$ cat src/rtl/fec_frame_sched.sv
// fec_frame_sched: FWFT input FIFO plus PRIME/DATA/PARITY slot sequencer feeding fec_gen,
// with output flags delayed one extra stage to line up with fec_gen.dout.
module fec_frame_sched #(
  parameter int          DEPTH     = 4,
  parameter logic [31:0] IDLE_WORD = 32'h0707_0707
) (
  input  logic        clk,
  input  logic        arst_n,
  input  logic        enable,
  input  logic [31:0] in_data,
  input  logic        in_valid,
  output logic        in_ready,
  output logic [31:0] fec_din,
  output logic        fec_parity_sel,
  output logic        out_valid,
  output logic        out_frame_start,
  output logic        out_parity,
  output logic        underflow,
  output logic [15:0] frame_count,
  output logic [15:0] underflow_count
);
  localparam int AW = $clog2(DEPTH);
  typedef enum logic [1:0] {IDLE, PRIME, DATA, PARITY} state_t;
  state_t state_q, state_d;
  logic [6:0] idx_q, idx_d;
  logic [31:0] mem_q [DEPTH];
  logic [AW-1:0] wr_q, wr_d, rd_q, rd_d;
  logic [AW:0] cnt_q, cnt_d;
  logic [31:0] fec_din_q, fec_din_d;
  logic psel_q, psel_d, uf_q, uf_d;
  logic v1_q, v1_d, fs1_q, fs1_d, par1_q, par1_d;
  logic ov_q, ofs_q, opar_q;
  logic [15:0] fc_q, fc_d, uc_q, uc_d;
  logic full, empty, wr, rd;
  always_comb begin
    full  = cnt_q == (AW+1)'(DEPTH);
    empty = cnt_q == '0;
    wr    = in_valid && !full;
    rd    = state_q == DATA && !empty;
    wr_d  = wr_q + AW'(wr);
    rd_d  = rd_q + AW'(rd);
    cnt_d = cnt_q + (AW+1)'(wr) - (AW+1)'(rd);
  end
  always_comb begin
    state_d   = state_q;
    idx_d     = idx_q;
    fec_din_d = '0;
    psel_d    = 1'b0;
    uf_d      = 1'b0;
    v1_d      = 1'b0;
    fs1_d     = 1'b0;
    par1_d    = 1'b0;
    case (state_q)
      IDLE: begin
        idx_d   = '0;
        state_d = enable ? PRIME : IDLE;
      end
      PRIME: begin
        psel_d  = 1'b1;
        idx_d   = '0;
        state_d = DATA;
      end
      DATA: begin
        fec_din_d = empty ? IDLE_WORD : mem_q[rd_q];
        uf_d      = empty;
        v1_d      = 1'b1;
        fs1_d     = idx_q == 7'd0;
        state_d   = idx_q == 7'd64 ? PARITY : DATA;
        idx_d     = idx_q == 7'd64 ? idx_q : idx_q + 7'd1;
      end
      PARITY: begin
        psel_d  = 1'b1;
        v1_d    = 1'b1;
        par1_d  = 1'b1;
        idx_d   = '0;
        state_d = enable ? DATA : IDLE;
      end
      default: state_d = IDLE;
    endcase
    fc_d = fc_q + 16'(state_q == PARITY);
    uc_d = (uf_d && uc_q != 16'hFFFF) ? uc_q + 16'd1 : uc_q;
  end
  // Storage needs no reset: the pointers and count define what is valid.
  always_ff @(posedge clk)
    if (wr) mem_q[wr_q] <= in_data;
  always_ff @(posedge clk or negedge arst_n) begin
    if (!arst_n) begin
      state_q   <= IDLE;
      idx_q     <= '0;
      wr_q      <= '0;
      rd_q      <= '0;
      cnt_q     <= '0;
      fec_din_q <= '0;
      psel_q    <= 1'b0;
      uf_q      <= 1'b0;
      v1_q      <= 1'b0;
      fs1_q     <= 1'b0;
      par1_q    <= 1'b0;
      ov_q      <= 1'b0;
      ofs_q     <= 1'b0;
      opar_q    <= 1'b0;
      fc_q      <= '0;
      uc_q      <= '0;
    end else begin
      state_q   <= state_d;
      idx_q     <= idx_d;
      wr_q      <= wr_d;
      rd_q      <= rd_d;
      cnt_q     <= cnt_d;
      fec_din_q <= fec_din_d;
      psel_q    <= psel_d;
      uf_q      <= uf_d;
      v1_q      <= v1_d;
      fs1_q     <= fs1_d;
      par1_q    <= par1_d;
      ov_q      <= v1_q;
      ofs_q     <= fs1_q;
      opar_q    <= par1_q;
      fc_q      <= fc_d;
      uc_q      <= uc_d;
    end
  end
  assign in_ready        = !full;
  assign fec_din         = fec_din_q;
  assign fec_parity_sel  = psel_q;
  assign out_valid       = ov_q;
  assign out_frame_start = ofs_q;
  assign out_parity      = opar_q;
  assign underflow       = uf_q;
  assign frame_count     = fc_q;
  assign underflow_count = uc_q;
endmodule

$ cat config.mk
export PLATFORM = ihp-sg13g2
export DESIGN_NAME = fec_frame_sched
export DESIGN_NICKNAME = d
export VERILOG_FILES = /design/src/rtl/fec_frame_sched.sv
export SDC_FILE = /design/constraint.sdc
export NUM_CORES = 1
export LEC_CHECK = 0
export ABC_CLOCK_PERIOD_IN_PS = 1100
export BUFFER_PORTS_ARGS = -buffer_cell sg13g2_buf_4
export CAP_MARGIN = 30
export CORE_AREA = 20 20 200 203
export CTS_CLUSTER_DIAMETER = 50
export DETAILED_ROUTE_END_ITERATION = 6
export DIE_AREA = 0 0 220 223
export PLACE_DENSITY = 0.77
export SYNTH_ARGS = -nofsm -noshare
export SYNTH_HDL_FRONTEND = slang
export SYNTH_SLANG_ARGS = --single-unit
$ cat constraint.sdc
create_clock -name clk -period 1.1 [get_ports clk]
set_clock_uncertainty 0.05 [all_clocks]
set_input_delay 0.22 -clock clk [delete_from_list [all_inputs] [get_ports clk]]
set_output_delay 0.22 -clock clk [all_outputs]
set_load 0.05 [all_outputs]
Word-level counts from Yosys, hierarchy flattened:

Memory sizes are Yosys's and may differ from the RTL's.
Cells that the tools add are included.

* bits in registers: 88
* memory bits (writable): 128
* bits of input ports: 36
* output and inout port bits: 70
* memories kept: 1

* add/subtract/negate cells: 7
* equality and inequality tests: 7
* muxes and demuxes: 15
* reduce and logical (&&, ||, !) cells: 11

Memory list
* mem_q: words 4, bits a word 32, read ports 1, clocked after Yosys merged registers in 0, write ports 1, line 26 `logic [31:0] mem_q [DEPTH];`

Operators with widths (count)
* 2-to-1 mux 32 bit: 2
* adder 16 x 1 -> 16 bit: 1
* adder 16 x 1 -> 16 bit, second input constant: 1
* inequality test 16 bit, second input constant: 1
* case mux 7 bit (2 select lines): 1
* 2-to-1 mux 1 bit: 9
* case mux 2 bit (4 select lines): 1
* adder 7 x 1 -> 7 bit, second input constant: 1
* == test 7 bit, second input constant: 1
* zero test 7 bit: 1
* 2-to-1 mux 7 bit: 1
* adder 2 x 1 -> 2 bit: 2
* == test 2 bit, second input constant: 2
* OR reduction 2 bit: 2
* adder 3 x 1 -> 3 bit: 1
* == test 3 bit, second input constant: 1
* logical AND 1 bit: 3
* zero test 3 bit: 1
* OR reduction 3 bit: 1
* subtractor 3 x 1 -> 3 bit: 1
* == test 2 x 1 -> 1 bit, second input constant: 1
* zero test 1 bit: 2
* zero test 2 bit: 1
* 2-to-1 mux 2 bit: 1
* inequality test 2 bit, second input constant: 1

Logic depth before layout (Yosys ltp):

Gate-level depths: netlist of run 1.

* depth in word-level cells: 5
* gate-level depth with buffers: 7
* mapped depth without buffers: 4

Worst setup path before layout of run 1:

Ideal clock, no wire load.

* path type: register to register
* start point: register uc_q[1], in the netlist underflow_count[1]
* end point: register uc_q[9], in the netlist underflow_count[9]
* arrival: 1.143 ns
* path slack: -0.214 ns
* stages on the path, launching flop included: 5
* buffers on the path: 0
* clock period less this slack: 1.314 ns
* path through: dfrbpq_1 nand3_1 nor4_2 nand4_1 mux2_1

* cells in the longest elaborated chain, start to end: 2
* elaborated cells between the ends (all ways): 3
* those cells by class: add/sub: 1; eq/ne: 1; reduce/logical: 1

RTL lines
* start: declaration: line 33 `logic [15:0] fc_q, fc_d, uc_q, uc_d;`
* start signal: assignment: line 120 `uc_q <= uc_d;`
* parallel branches: the longest is 2 deep, another holds adder 16 x 1 -> 16 bit

Parallel ways; which one is timed is not known.
A chain may end at the register's enable or synchronous reset.

Final worst setup path of run 1:

* start point: register cnt_q[0]
* end point: memory mem_q[0][13]

* cells in the longest elaborated chain, start to end: 5

RTL lines
* start: declaration: line 28 `logic [AW:0] cnt_q, cnt_d;`
* start signal: assignment: line 109 `cnt_q <= cnt_d;`
* == test 3 bit: line 36 `full = cnt_q == (AW+1)'(DEPTH);`
* zero test 1 bit: line 38 `wr = in_valid && !full;`
* logical AND 1 bit: line 38
* 2-to-1 mux 1 bit: line 85 `if (wr) mem_q[wr_q] <= in_data;`
* 2-to-1 mux 1 bit (not written as such): line 85
* end: declaration: line 26

No other way between the ends.

==> out/results.ini, run 1 <==
[placed_design]
place_hpwl_um=21300
placer_congestion_estimate=0.515
placedCellCount=917
placement.io_buffers=105
pre_cts_ws_ns=-0.0860

[sta]
final_period_minus_worst_setup_slack_ns=1.10
fanout_violations=0
period_share_pct=99.8
achievable-frequency_mhz=911
timing.final.setup_violations=0
timing.setup.tns_ns=0
setup_ws_ns=0.00194
rsz0062_at_grt=yes
worstMarginPinSlew_ns=0.232
slew_violations=0
hold_violation_count_in_the_final_report=0
slew-limit-headroom_pct=90.8

[detailed_routing]
drtPass1Iterations=4
detailroute.via_count=5649
drt.antenna.violating_nets=0
routed_wirelength_um=29100
routed_wire_length_per_instance_um=29.4
vias_per_cell=5.69
remaining_drc_errors=0
drt_iter0_markers=114

[floorplan]
tapCellCount=0
fp.coreArea_sq_mm=0.0319
rows=47
die_x_um=220
io_pins=106
die-height_um=223
die-area_sq_mm=0.0491
effective_utilization_at_floorplan_pct=51.8

[clock_network]
clockBufferDepth=3
worst_setup_hold_path_clk_slew_ns=0.02
clkSinkCount=216
h-tree-depth=3
clock-root-buffer=sg13g2_buf_8
cts-buffers-inserted=39
tritoncts=done
worstSkewPairLatency_ns=0.29

[yosys]
synth_top_area_share_pct=64.1
synth-main-ff-cell=sg13g2_dfrbpq_1
yosysWarnings=1
synthCells=618
ys_seq_area_share_pct=64.1
netlist_area_sq_mm=0.0165
synth.distinct_cells=27
synthesis.area_per_instance_sq_um=26.7
synth-seq-cells=216
yosys-top-cells-area=sg13g2_dfrbpq_1, sg13g2_mux2_1, sg13g2_mux4_1
synthMostInstantiatedCell=sg13g2_dfrbpq_1
synthDominantAreaCellType=sg13g2_dfrbpq_1
synth.cells.most_frequent=sg13g2_dfrbpq_1, sg13g2_mux2_1, sg13g2_nor2_1, sg13g2_mux4_1

[power]
comb_power_share_pct=28.3
power.density_cell_area_mw_per_mm2=1510
power_switching_share_pct=23.0
totalPowerFinal_mw=33.3
intPower_mw=25.7
share_of_total_power_in_sequential_cells_pct=49.5
p_switching_mw=7.66
vdd_ir_drop_max_mv=13.5
share_clk_of_total_power_pct=22.2
p_leak_nw=825

[job]
reported_max_cap_violation_count=0

[global_route]
globalRoute.totalOverflow=0
grt_max_degree=9
grt_antenna_before_repair=0
number_of_global_route_vias_before_repair=6178
grt_pass1_wl_um=44700
grtUsageTotal_pct=7.92

[cells_and_area]
syn2layout_area_growth_pct=34.0
layoutNonFillerInstCount=992
antenna_cells=0
multi_input_area_sq_mm=0.00562
layout.filler_cells=1273
ff_latch_area_sq_mm=0.0106
drive_above_1_share_pct=26.0
finalNetCount=1015

[critical_path]
path_class=reg2reg
kind_of_end_point_of_the_critical_path=flip-flop
critical_path_required_ns=1.21
worst-endpoint-arrival_ns=1.21
critical_path_peak_fanout=8
start_kind=flip-flop

[outcome]
status=complete, no violations

[min_path]
hp-class=in2reg

power by group through the flow:
stage	Sequential [mW]	Combinational [mW]	Clock, mW
3_3_place_gp	16.4	8.82	0
6_report	16.5	9.43	7.39
5_1_grt	16.8	10.1	7.76
3_5_place_dp	16.6	9.01	0
4_1_cts	16.5	9.22	7.46
2_1_floorplan	17.3	5.29	0
placed cells by master (no fill, tap or decap), types with 25 or more instances in the layout:
cell	instances
sg13g2_xnor2_1	25
sg13g2_buf_4	114
sg13g2_tiehi	128
sg13g2_and2_1	25
sg13g2_buf_16	37
sg13g2_dfrbpq_2	26
sg13g2_nor2_1	35
sg13g2_mux2_1	131
sg13g2_dfrbpq_1	190
sg13g2_buf_8	36
sg13g2_mux4_1	32
sg13g2_buf_1	63
cell type report:
type | instances | share of cell area [%]
clock buffers | 43 | 7.73
clock inverters | 11 | 0.328
inverters | 8 | 0.197
multi-input cells | 357 | 25.4
flip-flops and latches | 216 | 48.0
tie cells | 128 | 4.20
repair buffers | 229 | 14.1
through the flow:
step	hold WS [ns]	utilization, %	cell area [sq um]
2_1_floorplan	0.134	-	17700
3_3_place_gp	0.134	62.4	19900
3_5_place_dp	0.136	62.4	19900
4_1_cts	0.0617	68.5	21800
5_1_grt	0.0634	69.4	22100
6_report	0.0749	69.4	22100
state kept, by name, summed over array words and instances, names as in the netlist:
name             cells
cnt_q                3
fec_din             32
fec_parity_sel       1
frame_count         16
fs1_q                1
idx_q                7
mem_q              128
out_frame_start      1
out_parity           1
out_valid            1
par1_q               1
rd_q                 2
state_q              2
underflow            1
underflow_count     16
v1_q                 1
wr_q                 2
path summary, 6_finish.rpt:
kind                          start            to  slack (ns)  cells after the start
min                          enable    state_q[1]        0.07                      3
max                        cnt_q[0]  mem_q[0][13]       0.002                      6
max in group asynchronous    arst_n    fec_din[5]        0.56                      3
min in group asynchronous    arst_n    state_q[0]        0.13                      1
max reg2reg                cnt_q[0]  mem_q[0][13]       0.002                      6
min reg2reg                  par1_q    out_parity        0.14                      0
layer usage:
| metal | global-route usage, % | routed length, um |
|---|---|---|
| Metal5 | 0 | 0 |
| Metal2 | 20.5 | 16200 |
| Metal3 | 12.1 | 12600 |
| Metal4 | 0.156 | 349 |
logic make-up after synthesis:
family                    synth area share [%]
and+or+nand+nor                           7.99
muxes                                     21.8
xor gates and xnor gates                  3.08
AOI/OAI and AO/OA                        0.802
buffers and inverters                     2.24
other                                   0.0439
DFF                                       64.1
what timing repair did:
action,4_1_cts,5_1_grt
resized for setup,12,27
setup buffers,11,10
pin swaps,7,14
endpoints found under the setup margin,160,175
hold buffers,0,0
critical path: stages (launching register included):
cell and delay [ns]:
sg13g2_dfrbpq_2 0.21, sg13g2_nor2_2 0.05, sg13g2_a21oi_2 0.12, sg13g2_and3_1 0.18, sg13g2_buf_2 0.10, sg13g2_buf_8 0.09
sg13g2_mux2_1 0.17
No activity file was read; power rests on OpenSTA's default activity.
==> inputs of run 2 (changes only) <==
Settings changed: CELL_PAD_IN_SITES_DETAIL_PLACEMENT from default to 1, CELL_PAD_IN_SITES_GLOBAL_PLACEMENT from default to 2, CORE_AREA 20 20 200 203 to 20 20 227 230, DIE_AREA 0 0 220 223 to 0 0 247 250, PLACE_DENSITY 0.77 to default, PLACE_DENSITY_LB_ADDON from default to 0.1.
==> run 2 against run 1 <==
The run now ends with negative setup slack unresolved. Global-route usage decreased by 1.1 points. Die area increased by 26%. Power increased by 7.8%. Critical endpoint is now underflow_count[6].
==> out/results.ini, run 2 (same netlist as run 1, synthesis figures left out) <==
[clock_network]
h-tree-depth=3  ; unchanged
cts-buffers-inserted=46  ; +18%
clock-root-buffer=sg13g2_buf_8
tritoncts=done
clkSinkCount=216  ; unchanged
worstSkewPairLatency_ns=0.30  ; about the same
clockBufferDepth=3  ; unchanged
worst_setup_hold_path_clk_slew_ns=0.02  ; about the same

[cells_and_area]
multi_input_area_sq_mm=0.00562  ; about the same
largest_reg_flops=128  ; unchanged
ff_latch_area_sq_mm=0.0106  ; unchanged
syn2layout_area_growth_pct=40.5
antenna_cells=0  ; unchanged
finalNetCount=1032  ; +1.7%
drive_above_1_share_pct=28.8  ; +2.8 points
layout.filler_cells=2415  ; +90%
top_library_cells_by_usage_in_the_layout_fill_and_taps_aside=sg13g2_dfrbpq_1, sg13g2_mux2_1, sg13g2_tiehi
post-route-util_pct=55.1  ; -14 points
registers.top_by_ff_count=mem_q
mostFrequentLayoutCell=sg13g2_dfrbpq_1

[job]
reported_max_cap_violation_count=0  ; unchanged

[sta]
rsz0062_at_grt=yes
timing.final.setup_violations=33  ; +33
setup_ws_ns=-0.0493  ; -0.0513 ns
slew_violations=0  ; unchanged
hold_violation_count_in_the_final_report=0  ; unchanged
timing.setup.tns_ns=-0.348  ; -0.348 ns
achievable-frequency_mhz=870  ; -4.5%
final_period_minus_worst_setup_slack_ns=1.15  ; +0.0513 ns
hold_slack_ns=0.0378  ; -0.0371 ns
slew-limit-headroom_pct=90.8  ; about the same
worstMarginPinSlew_ns=0.230  ; -0.00182 ns
fanout_violations=0  ; unchanged
period_share_pct=104  ; +4.7 points

[floorplan]
fp.coreArea_sq_mm=0.0421  ; +32%
die_x_um=247  ; +12%
tapCellCount=0  ; unchanged
die-height_um=250  ; +12%
die-area_sq_mm=0.0618  ; +26%
rows=54  ; +15%
io_pins=106  ; unchanged
effective_utilization_at_floorplan_pct=39.2  ; -13 points

[outcome]
status=finished with violations
violated_checks=negative setup slack

[detailed_routing]
detailroute.via_count=5666  ; +0.30%
remaining_drc_errors=0  ; unchanged
drt_iter0_markers=208  ; +82%
vias_per_cell=5.54  ; -2.7%
routed_wirelength_um=31800  ; +9.1%
routed_wire_length_per_instance_um=31.1  ; +5.8%
dr_wl_metal4_um=46  ; -87%
drtPass1Iterations=4  ; unchanged
top_routing_layer_used=Metal4
detail_route.wirelength.metal2_um=18200  ; +12%
drt.antenna.violating_nets=0  ; unchanged
wl_metal3_um=13600  ; +8.1%

[global_route]
grt_max_degree=9  ; unchanged
grt_antenna_before_repair=0  ; unchanged
number_of_global_route_vias_before_repair=6410  ; +3.8%
grtUsageTotal_pct=6.83  ; -1.1 points
globalRoute.totalOverflow=0  ; unchanged
grt_pass1_wl_um=48600  ; +8.7%

[critical_path]
critPathLaunch=underflow_count[1]
worst-endpoint-arrival_ns=1.28  ; +0.07 ns
path_class=reg2reg
critical_path_required_ns=1.23  ; +0.02 ns
critical_path_peak_fanout=4  ; -4
start_kind=flip-flop
kind_of_end_point_of_the_critical_path=flip-flop
reg2reg_from=underflow_count[1]

[power]
totalPowerFinal_mw=35.9  ; +7.8%
vdd_ir_drop_max_mv=16.0  ; +19%
p_leak_nw=1320  ; +60%
power.density_cell_area_mw_per_mm2=1550  ; +2.8%

[min_path]
hp-class=in2reg
holdCritStartpoint=enable

[placed_design]
place_hpwl_um=23300  ; +9.3%
placer_congestion_estimate=0.513  ; -0.25%
placement.io_buffers=105  ; unchanged

[run 2: layout make-up]
type,count,area share (%)
timing repair buffer,239,15.6
clock buffer,57,9.64
clock inverter,18,0.571
sequential,216,45.8
inverter,8,0.188
tie,128,4.00
multi-input combinational,357,24.2
[run 2: path summary, 6_finish.rpt]
path	cells after the start	slack [ns]	to
max	7	-0.05	underflow_count[6]
min in group asynchronous	2	0.20	fec_din[27]
min	3	0.04	state_q[1]
max reg2reg	7	-0.05	underflow_count[6]
min reg2reg	0	0.14	out_frame_start
max in group asynchronous	3	0.53	underflow_count[14]
[run 2: critical path, cell delays in order, from the launching register on]
cell and delay, ns:
sg13g2_dfrbpq_2 0.18, sg13g2_nand3_1 0.09, sg13g2_buf_4 0.10, sg13g2_nor4_2 0.17, sg13g2_buf_1 0.12, sg13g2_buf_2 0.09
sg13g2_nand3_1 0.10, sg13g2_xnor2_1 0.11
[run 2: per-stage QoR]
step	instance area, sq um	setup slack, ns	cells
2_1_floorplan	17700	-0.108	745
3_3_place_gp	20100	-0.0672	931
3_5_place_dp	20100	-0.120	931
4_1_cts	22600	-0.0348	1011
5_1_grt	23200	-0.106	1023
6_report	23200	-0.0493	1023
[run 2: what timing repair did]
action / CTS / global route
hold buffers: 0 / 0
setup endpoints to repair: 135 / 149
setup buffers: 5 / 14
pin swaps: 7 / 17
resized for setup: 24 / 52
[run 2: where the power goes]
group / internal, mW / switching (mW)
Clock: 6.53 / 2.83
Combinational: 5.87 / 4.17
Sequential: 15.3 / 1.18
Total: 27.7 / 8.18
[run 2: routing by layer]
metal   global-route usage (%)  vias to the layer above
Metal4                       0                        0
Metal2                    17.6                     2582
Metal1                       -                     3066
Metal3                    10.5                       18
Metal5                       0                        -
==> inputs of run 3 (changes only) <==
Settings changed: ABC_AREA from default to 1, CORE_AREA 20 20 227 230 to 20 20 239 242, DIE_AREA 0 0 247 250 to 0 0 259 262.
==> run 3 against run 2 <==
The flow still finishes with violations (negative setup slack). Clock-buffer cell count increased by 2. Design area grew 15%. First-iteration DRC count increased by 3.4%. Via count rose by 36%. Sequential share of layout area is 6.2 points lower. Fmax decreased by 30%. Routed wire length grew 17%. Synthesized cell count increased by 57%. Power rose by 3.3%. Largest power group unchanged.
==> out/results.ini, run 3 <==
[outcome]
status=finished with violations
violated_checks=negative setup slack

[detailed_routing]
detailroute.via_count=7701  ; +36%
vias_per_cell=5.20  ; -6.1%
routed_wire_length_per_instance_um=25.0  ; -20%
drt_iter0_markers=215  ; +3.4%
remaining_drc_errors=0  ; unchanged
drt.antenna.violating_nets=0  ; unchanged
routed_wirelength_um=37000  ; +17%
drtPass1Iterations=4  ; unchanged

[job]
reported_max_cap_violation_count=0  ; unchanged

[power]
power.density_cell_area_mw_per_mm2=1390  ; -10%
p_leak_nw=1450  ; +9.3%
vdd_ir_drop_max_mv=16.3  ; +1.6%
totalPowerFinal_mw=37.1  ; +3.3%

[global_route]
number_of_global_route_vias_before_repair=8493  ; +32%
globalRoute.totalOverflow=0  ; unchanged
grt_most_used_layer=Metal2
grt_pass1_wl_um=57600  ; +19%
metal3_usage_pct=11.3  ; +0.77 points
grt_use_metal2_pct=18.0  ; +0.44 points
grt_max_degree=9  ; unchanged
grt_util_metal4_pct=0.0569  ; +0.057 points
grt_antenna_before_repair=0  ; unchanged
grtUsageTotal_pct=7.19  ; +0.36 points

[placed_design]
placedCellCount=1336  ; +44%
placement.io_buffers=105  ; unchanged
place_hpwl_um=25600  ; +10%
placer_congestion_estimate=0.475  ; -7.4%

[yosys]
synthCells=971  ; +57%
synth-seq-cells=216  ; unchanged
ys_seq_area_share_pct=62.4  ; -1.7 points
synthDominantAreaCellType=sg13g2_dfrbpq_1
synth_top_area_share_pct=62.4  ; -1.7 points
synth.distinct_cells=25  ; -7.4%
synthMostInstantiatedCell=sg13g2_dfrbpq_1
netlist_area_sq_mm=0.0170  ; +2.7%
yosysWarnings=1  ; unchanged
synthesis.area_per_instance_sq_um=17.5  ; -35%
yosys-top-cells-area=sg13g2_dfrbpq_1, sg13g2_o21ai_1, sg13g2_nand2_1
synth-main-ff-cell=sg13g2_dfrbpq_1
synth.cells.most_frequent=sg13g2_dfrbpq_1, sg13g2_o21ai_1, sg13g2_nand2_1, sg13g2_inv_1, sg13g2_a21oi_1

[cells_and_area]
drive_above_1_share_pct=33.6  ; +4.7 points
finalNetCount=1492  ; +45%
antenna_cells=0  ; unchanged
largest_reg_flops=128  ; unchanged
syn2layout_area_growth_pct=57.6
top_library_cells_by_usage_in_the_layout_fill_and_taps_aside=sg13g2_dfrbpq_1, sg13g2_o21ai_1, sg13g2_nand2_2
mostFrequentLayoutCell=sg13g2_dfrbpq_1
layoutNonFillerInstCount=1481  ; +45%
registers.top_by_ff_count=mem_q

[sta]
hold_violation_count_in_the_final_report=0  ; unchanged
period_share_pct=150  ; +45 points
timing.final.setup_violations=146  ; +340%
rsz0062_at_grt=yes
achievable-frequency_mhz=607  ; -30%
final_period_minus_worst_setup_slack_ns=1.65  ; +0.499 ns
slew-limit-headroom_pct=90.8  ; about the same
slew_violations=0  ; unchanged
fanout_violations=0  ; unchanged
setup_ws_ns=-0.549  ; -0.499 ns
worstMarginPinSlew_ns=0.230  ; +0.000568 ns

[clock_network]
worst_setup_hold_path_clk_slew_ns=0.02  ; about the same
cts-buffers-inserted=46  ; unchanged
clockBufferDepth=3  ; unchanged
tritoncts=done
clock-root-buffer=sg13g2_buf_8
h-tree-depth=3  ; unchanged
clkSinkCount=216  ; unchanged
worstSkewPairLatency_ns=0.30  ; about the same

[critical_path]
crit_path_cell_trace=nand2_2 -> nor2b_2 -> buf_2 -> nand2_2 -> nor2b_2 -> nand2_2 -> nor2b_2 -> nand2_2 -> nor2b_2 -> nand4_1 -> nor2_1 -> nand3_1 -> buf_4 -> nand2_2 -> buf_8 -> xnor2_1
start_kind=flip-flop
timing.critical_path.max_delay_family=simple AND/OR/NAND/NOR gates
cpMaxStageDelayCell=sg13g2_dfrbpq_2
worst-endpoint-arrival_ns=1.78  ; +0.50 ns
kind_of_end_point_of_the_critical_path=flip-flop
critical_path_required_ns=1.23  ; about the same
path_class=reg2reg
critical_path_peak_fanout=4  ; unchanged
timing.critical_path.slowest_cell_delay_ns=0.19  ; about the same
critPathBufInv=3  ; unchanged
timing.critical_path.mode_cell=sg13g2_nand2_2

[floorplan]
io_pins=106  ; unchanged
die-height_um=262  ; +4.8%
die-area_sq_mm=0.0679  ; +9.9%
die_x_um=259  ; +4.9%
effective_utilization_at_floorplan_pct=35.4  ; -3.8 points
fp.coreArea_sq_mm=0.0479  ; +14%
rows=58  ; +7.4%
tapCellCount=0  ; unchanged

[min_path]
hp-class=in2reg

[run 3: cell count changes in the layout (fill, tap and decap cells not counted), sizes merged, moves of 24 or more]
cell / change
and2: -24
nand2: +157
a21oi: +47
mux2: -131
inv: +77
mux4: -32
o21ai: +188
buf: +130
nand2b: +38
[run 3: cell type report]
class | instances | area, sq um
multi-input cells | 608 | 6130
inverters | 89 | 515
tie cells | 128 | 929
fillers | 2952 | 21200
repair buffers | 367 | 6110
clock buffers | 59 | 2350
flip-flops and latches | 216 | 10600
clock inverters | 14 | 94.3
[run 3: cell families (layout without fill, tap and decap cells)]
logic type	count (synthesis)	in the layout	share of synthesized area, %
xor gates and xnor gates	34	34	2.91
AOI/OAI and AO/OA	261	261	14.2
and+or+nand+nor	313	313	14.9
other	1	128	0.0428
DFF	216	216	62.4
buffers and inverters	146	529	5.48
[run 3: path summary, 6_finish.rpt]
| kind | startpoint | to | slack [ns] | cells past startpoint |
|---|---|---|---|---|
| max in group asynchronous | arst_n | underflow_count[15] | 0.57 | 3 |
| hold / removal | enable | state_q[0] | 0.08 | 3 |
| hold reg to reg | fs1_q | out_frame_start | 0.14 | 0 |
| min in group asynchronous | arst_n | idx_q[0] | 0.11 | 1 |
| setup / recovery | underflow_count[1] | underflow_count[0] | -0.55 | 16 |
| setup reg to reg | underflow_count[1] | underflow_count[0] | -0.55 | 16 |
[run 3: layer usage]
| metal | vias to the layer above | routed length [um] |
|---|---|---|
| Metal1 | 4235 | - |
| Metal4 | 0 | 209 |
| Metal5 | - | 0 |
| Metal2 | 3434 | 20900 |
| Metal3 | 32 | 15900 |
[run 3: repair_timing]
| item | 4_1_cts | 5_1_grt |
|---|---|---|
| resized for setup | 164 | 65 |
| setup buffers | 74 | 25 |
| pin swaps | 15 | 20 |
| hold buffers | 0 | 0 |
| endpoints found under the setup margin | 188 | 204 |
| gates cloned | 0 | 0 |
[run 3: report_power, final]
part	switching [mW]	total, mW	internal, mW
clock network	2.87	9.70	6.83
logic	5.57	11.6	6.07
registers	1.05	15.8	14.7
[run 3: worst reg2reg max path, stage delays in order (launching register included)]
cell             delay, ns
sg13g2_dfrbpq_2       0.19
sg13g2_nand2_2        0.07
sg13g2_nor2b_2        0.07
sg13g2_buf_2          0.09
sg13g2_nand2_2        0.06
sg13g2_nor2b_2        0.07
sg13g2_nand2_2        0.06
sg13g2_nor2b_2        0.06
sg13g2_nand2_2        0.06
sg13g2_nor2b_2        0.06
sg13g2_nand4_1        0.12
sg13g2_nor2_1         0.11
sg13g2_nand3_1        0.09
sg13g2_buf_4          0.10
sg13g2_nand2_2        0.07
sg13g2_buf_8          0.10
sg13g2_xnor2_1        0.08
[run 3: through the flow]
stage | utilization, % | hold slack, ns | worst slack, ns | setup TNS, ns | area [sq um]
after detailed placement | 45.1 | 0.136 | -0.455 | -21.42 | 21600
after CTS | 55.1 | 0.0468 | -0.429 | -15.50 | 26400
after floorplan | - | 0.134 | -0.605 | -44.23 | 19100
after global routing | 55.8 | 0.0458 | -0.696 | -33.91 | 26700
after global placement | 45.1 | 0.134 | -0.388 | -19.57 | 21600
final | 55.8 | 0.0757 | -0.549 | -15.95 | 26700
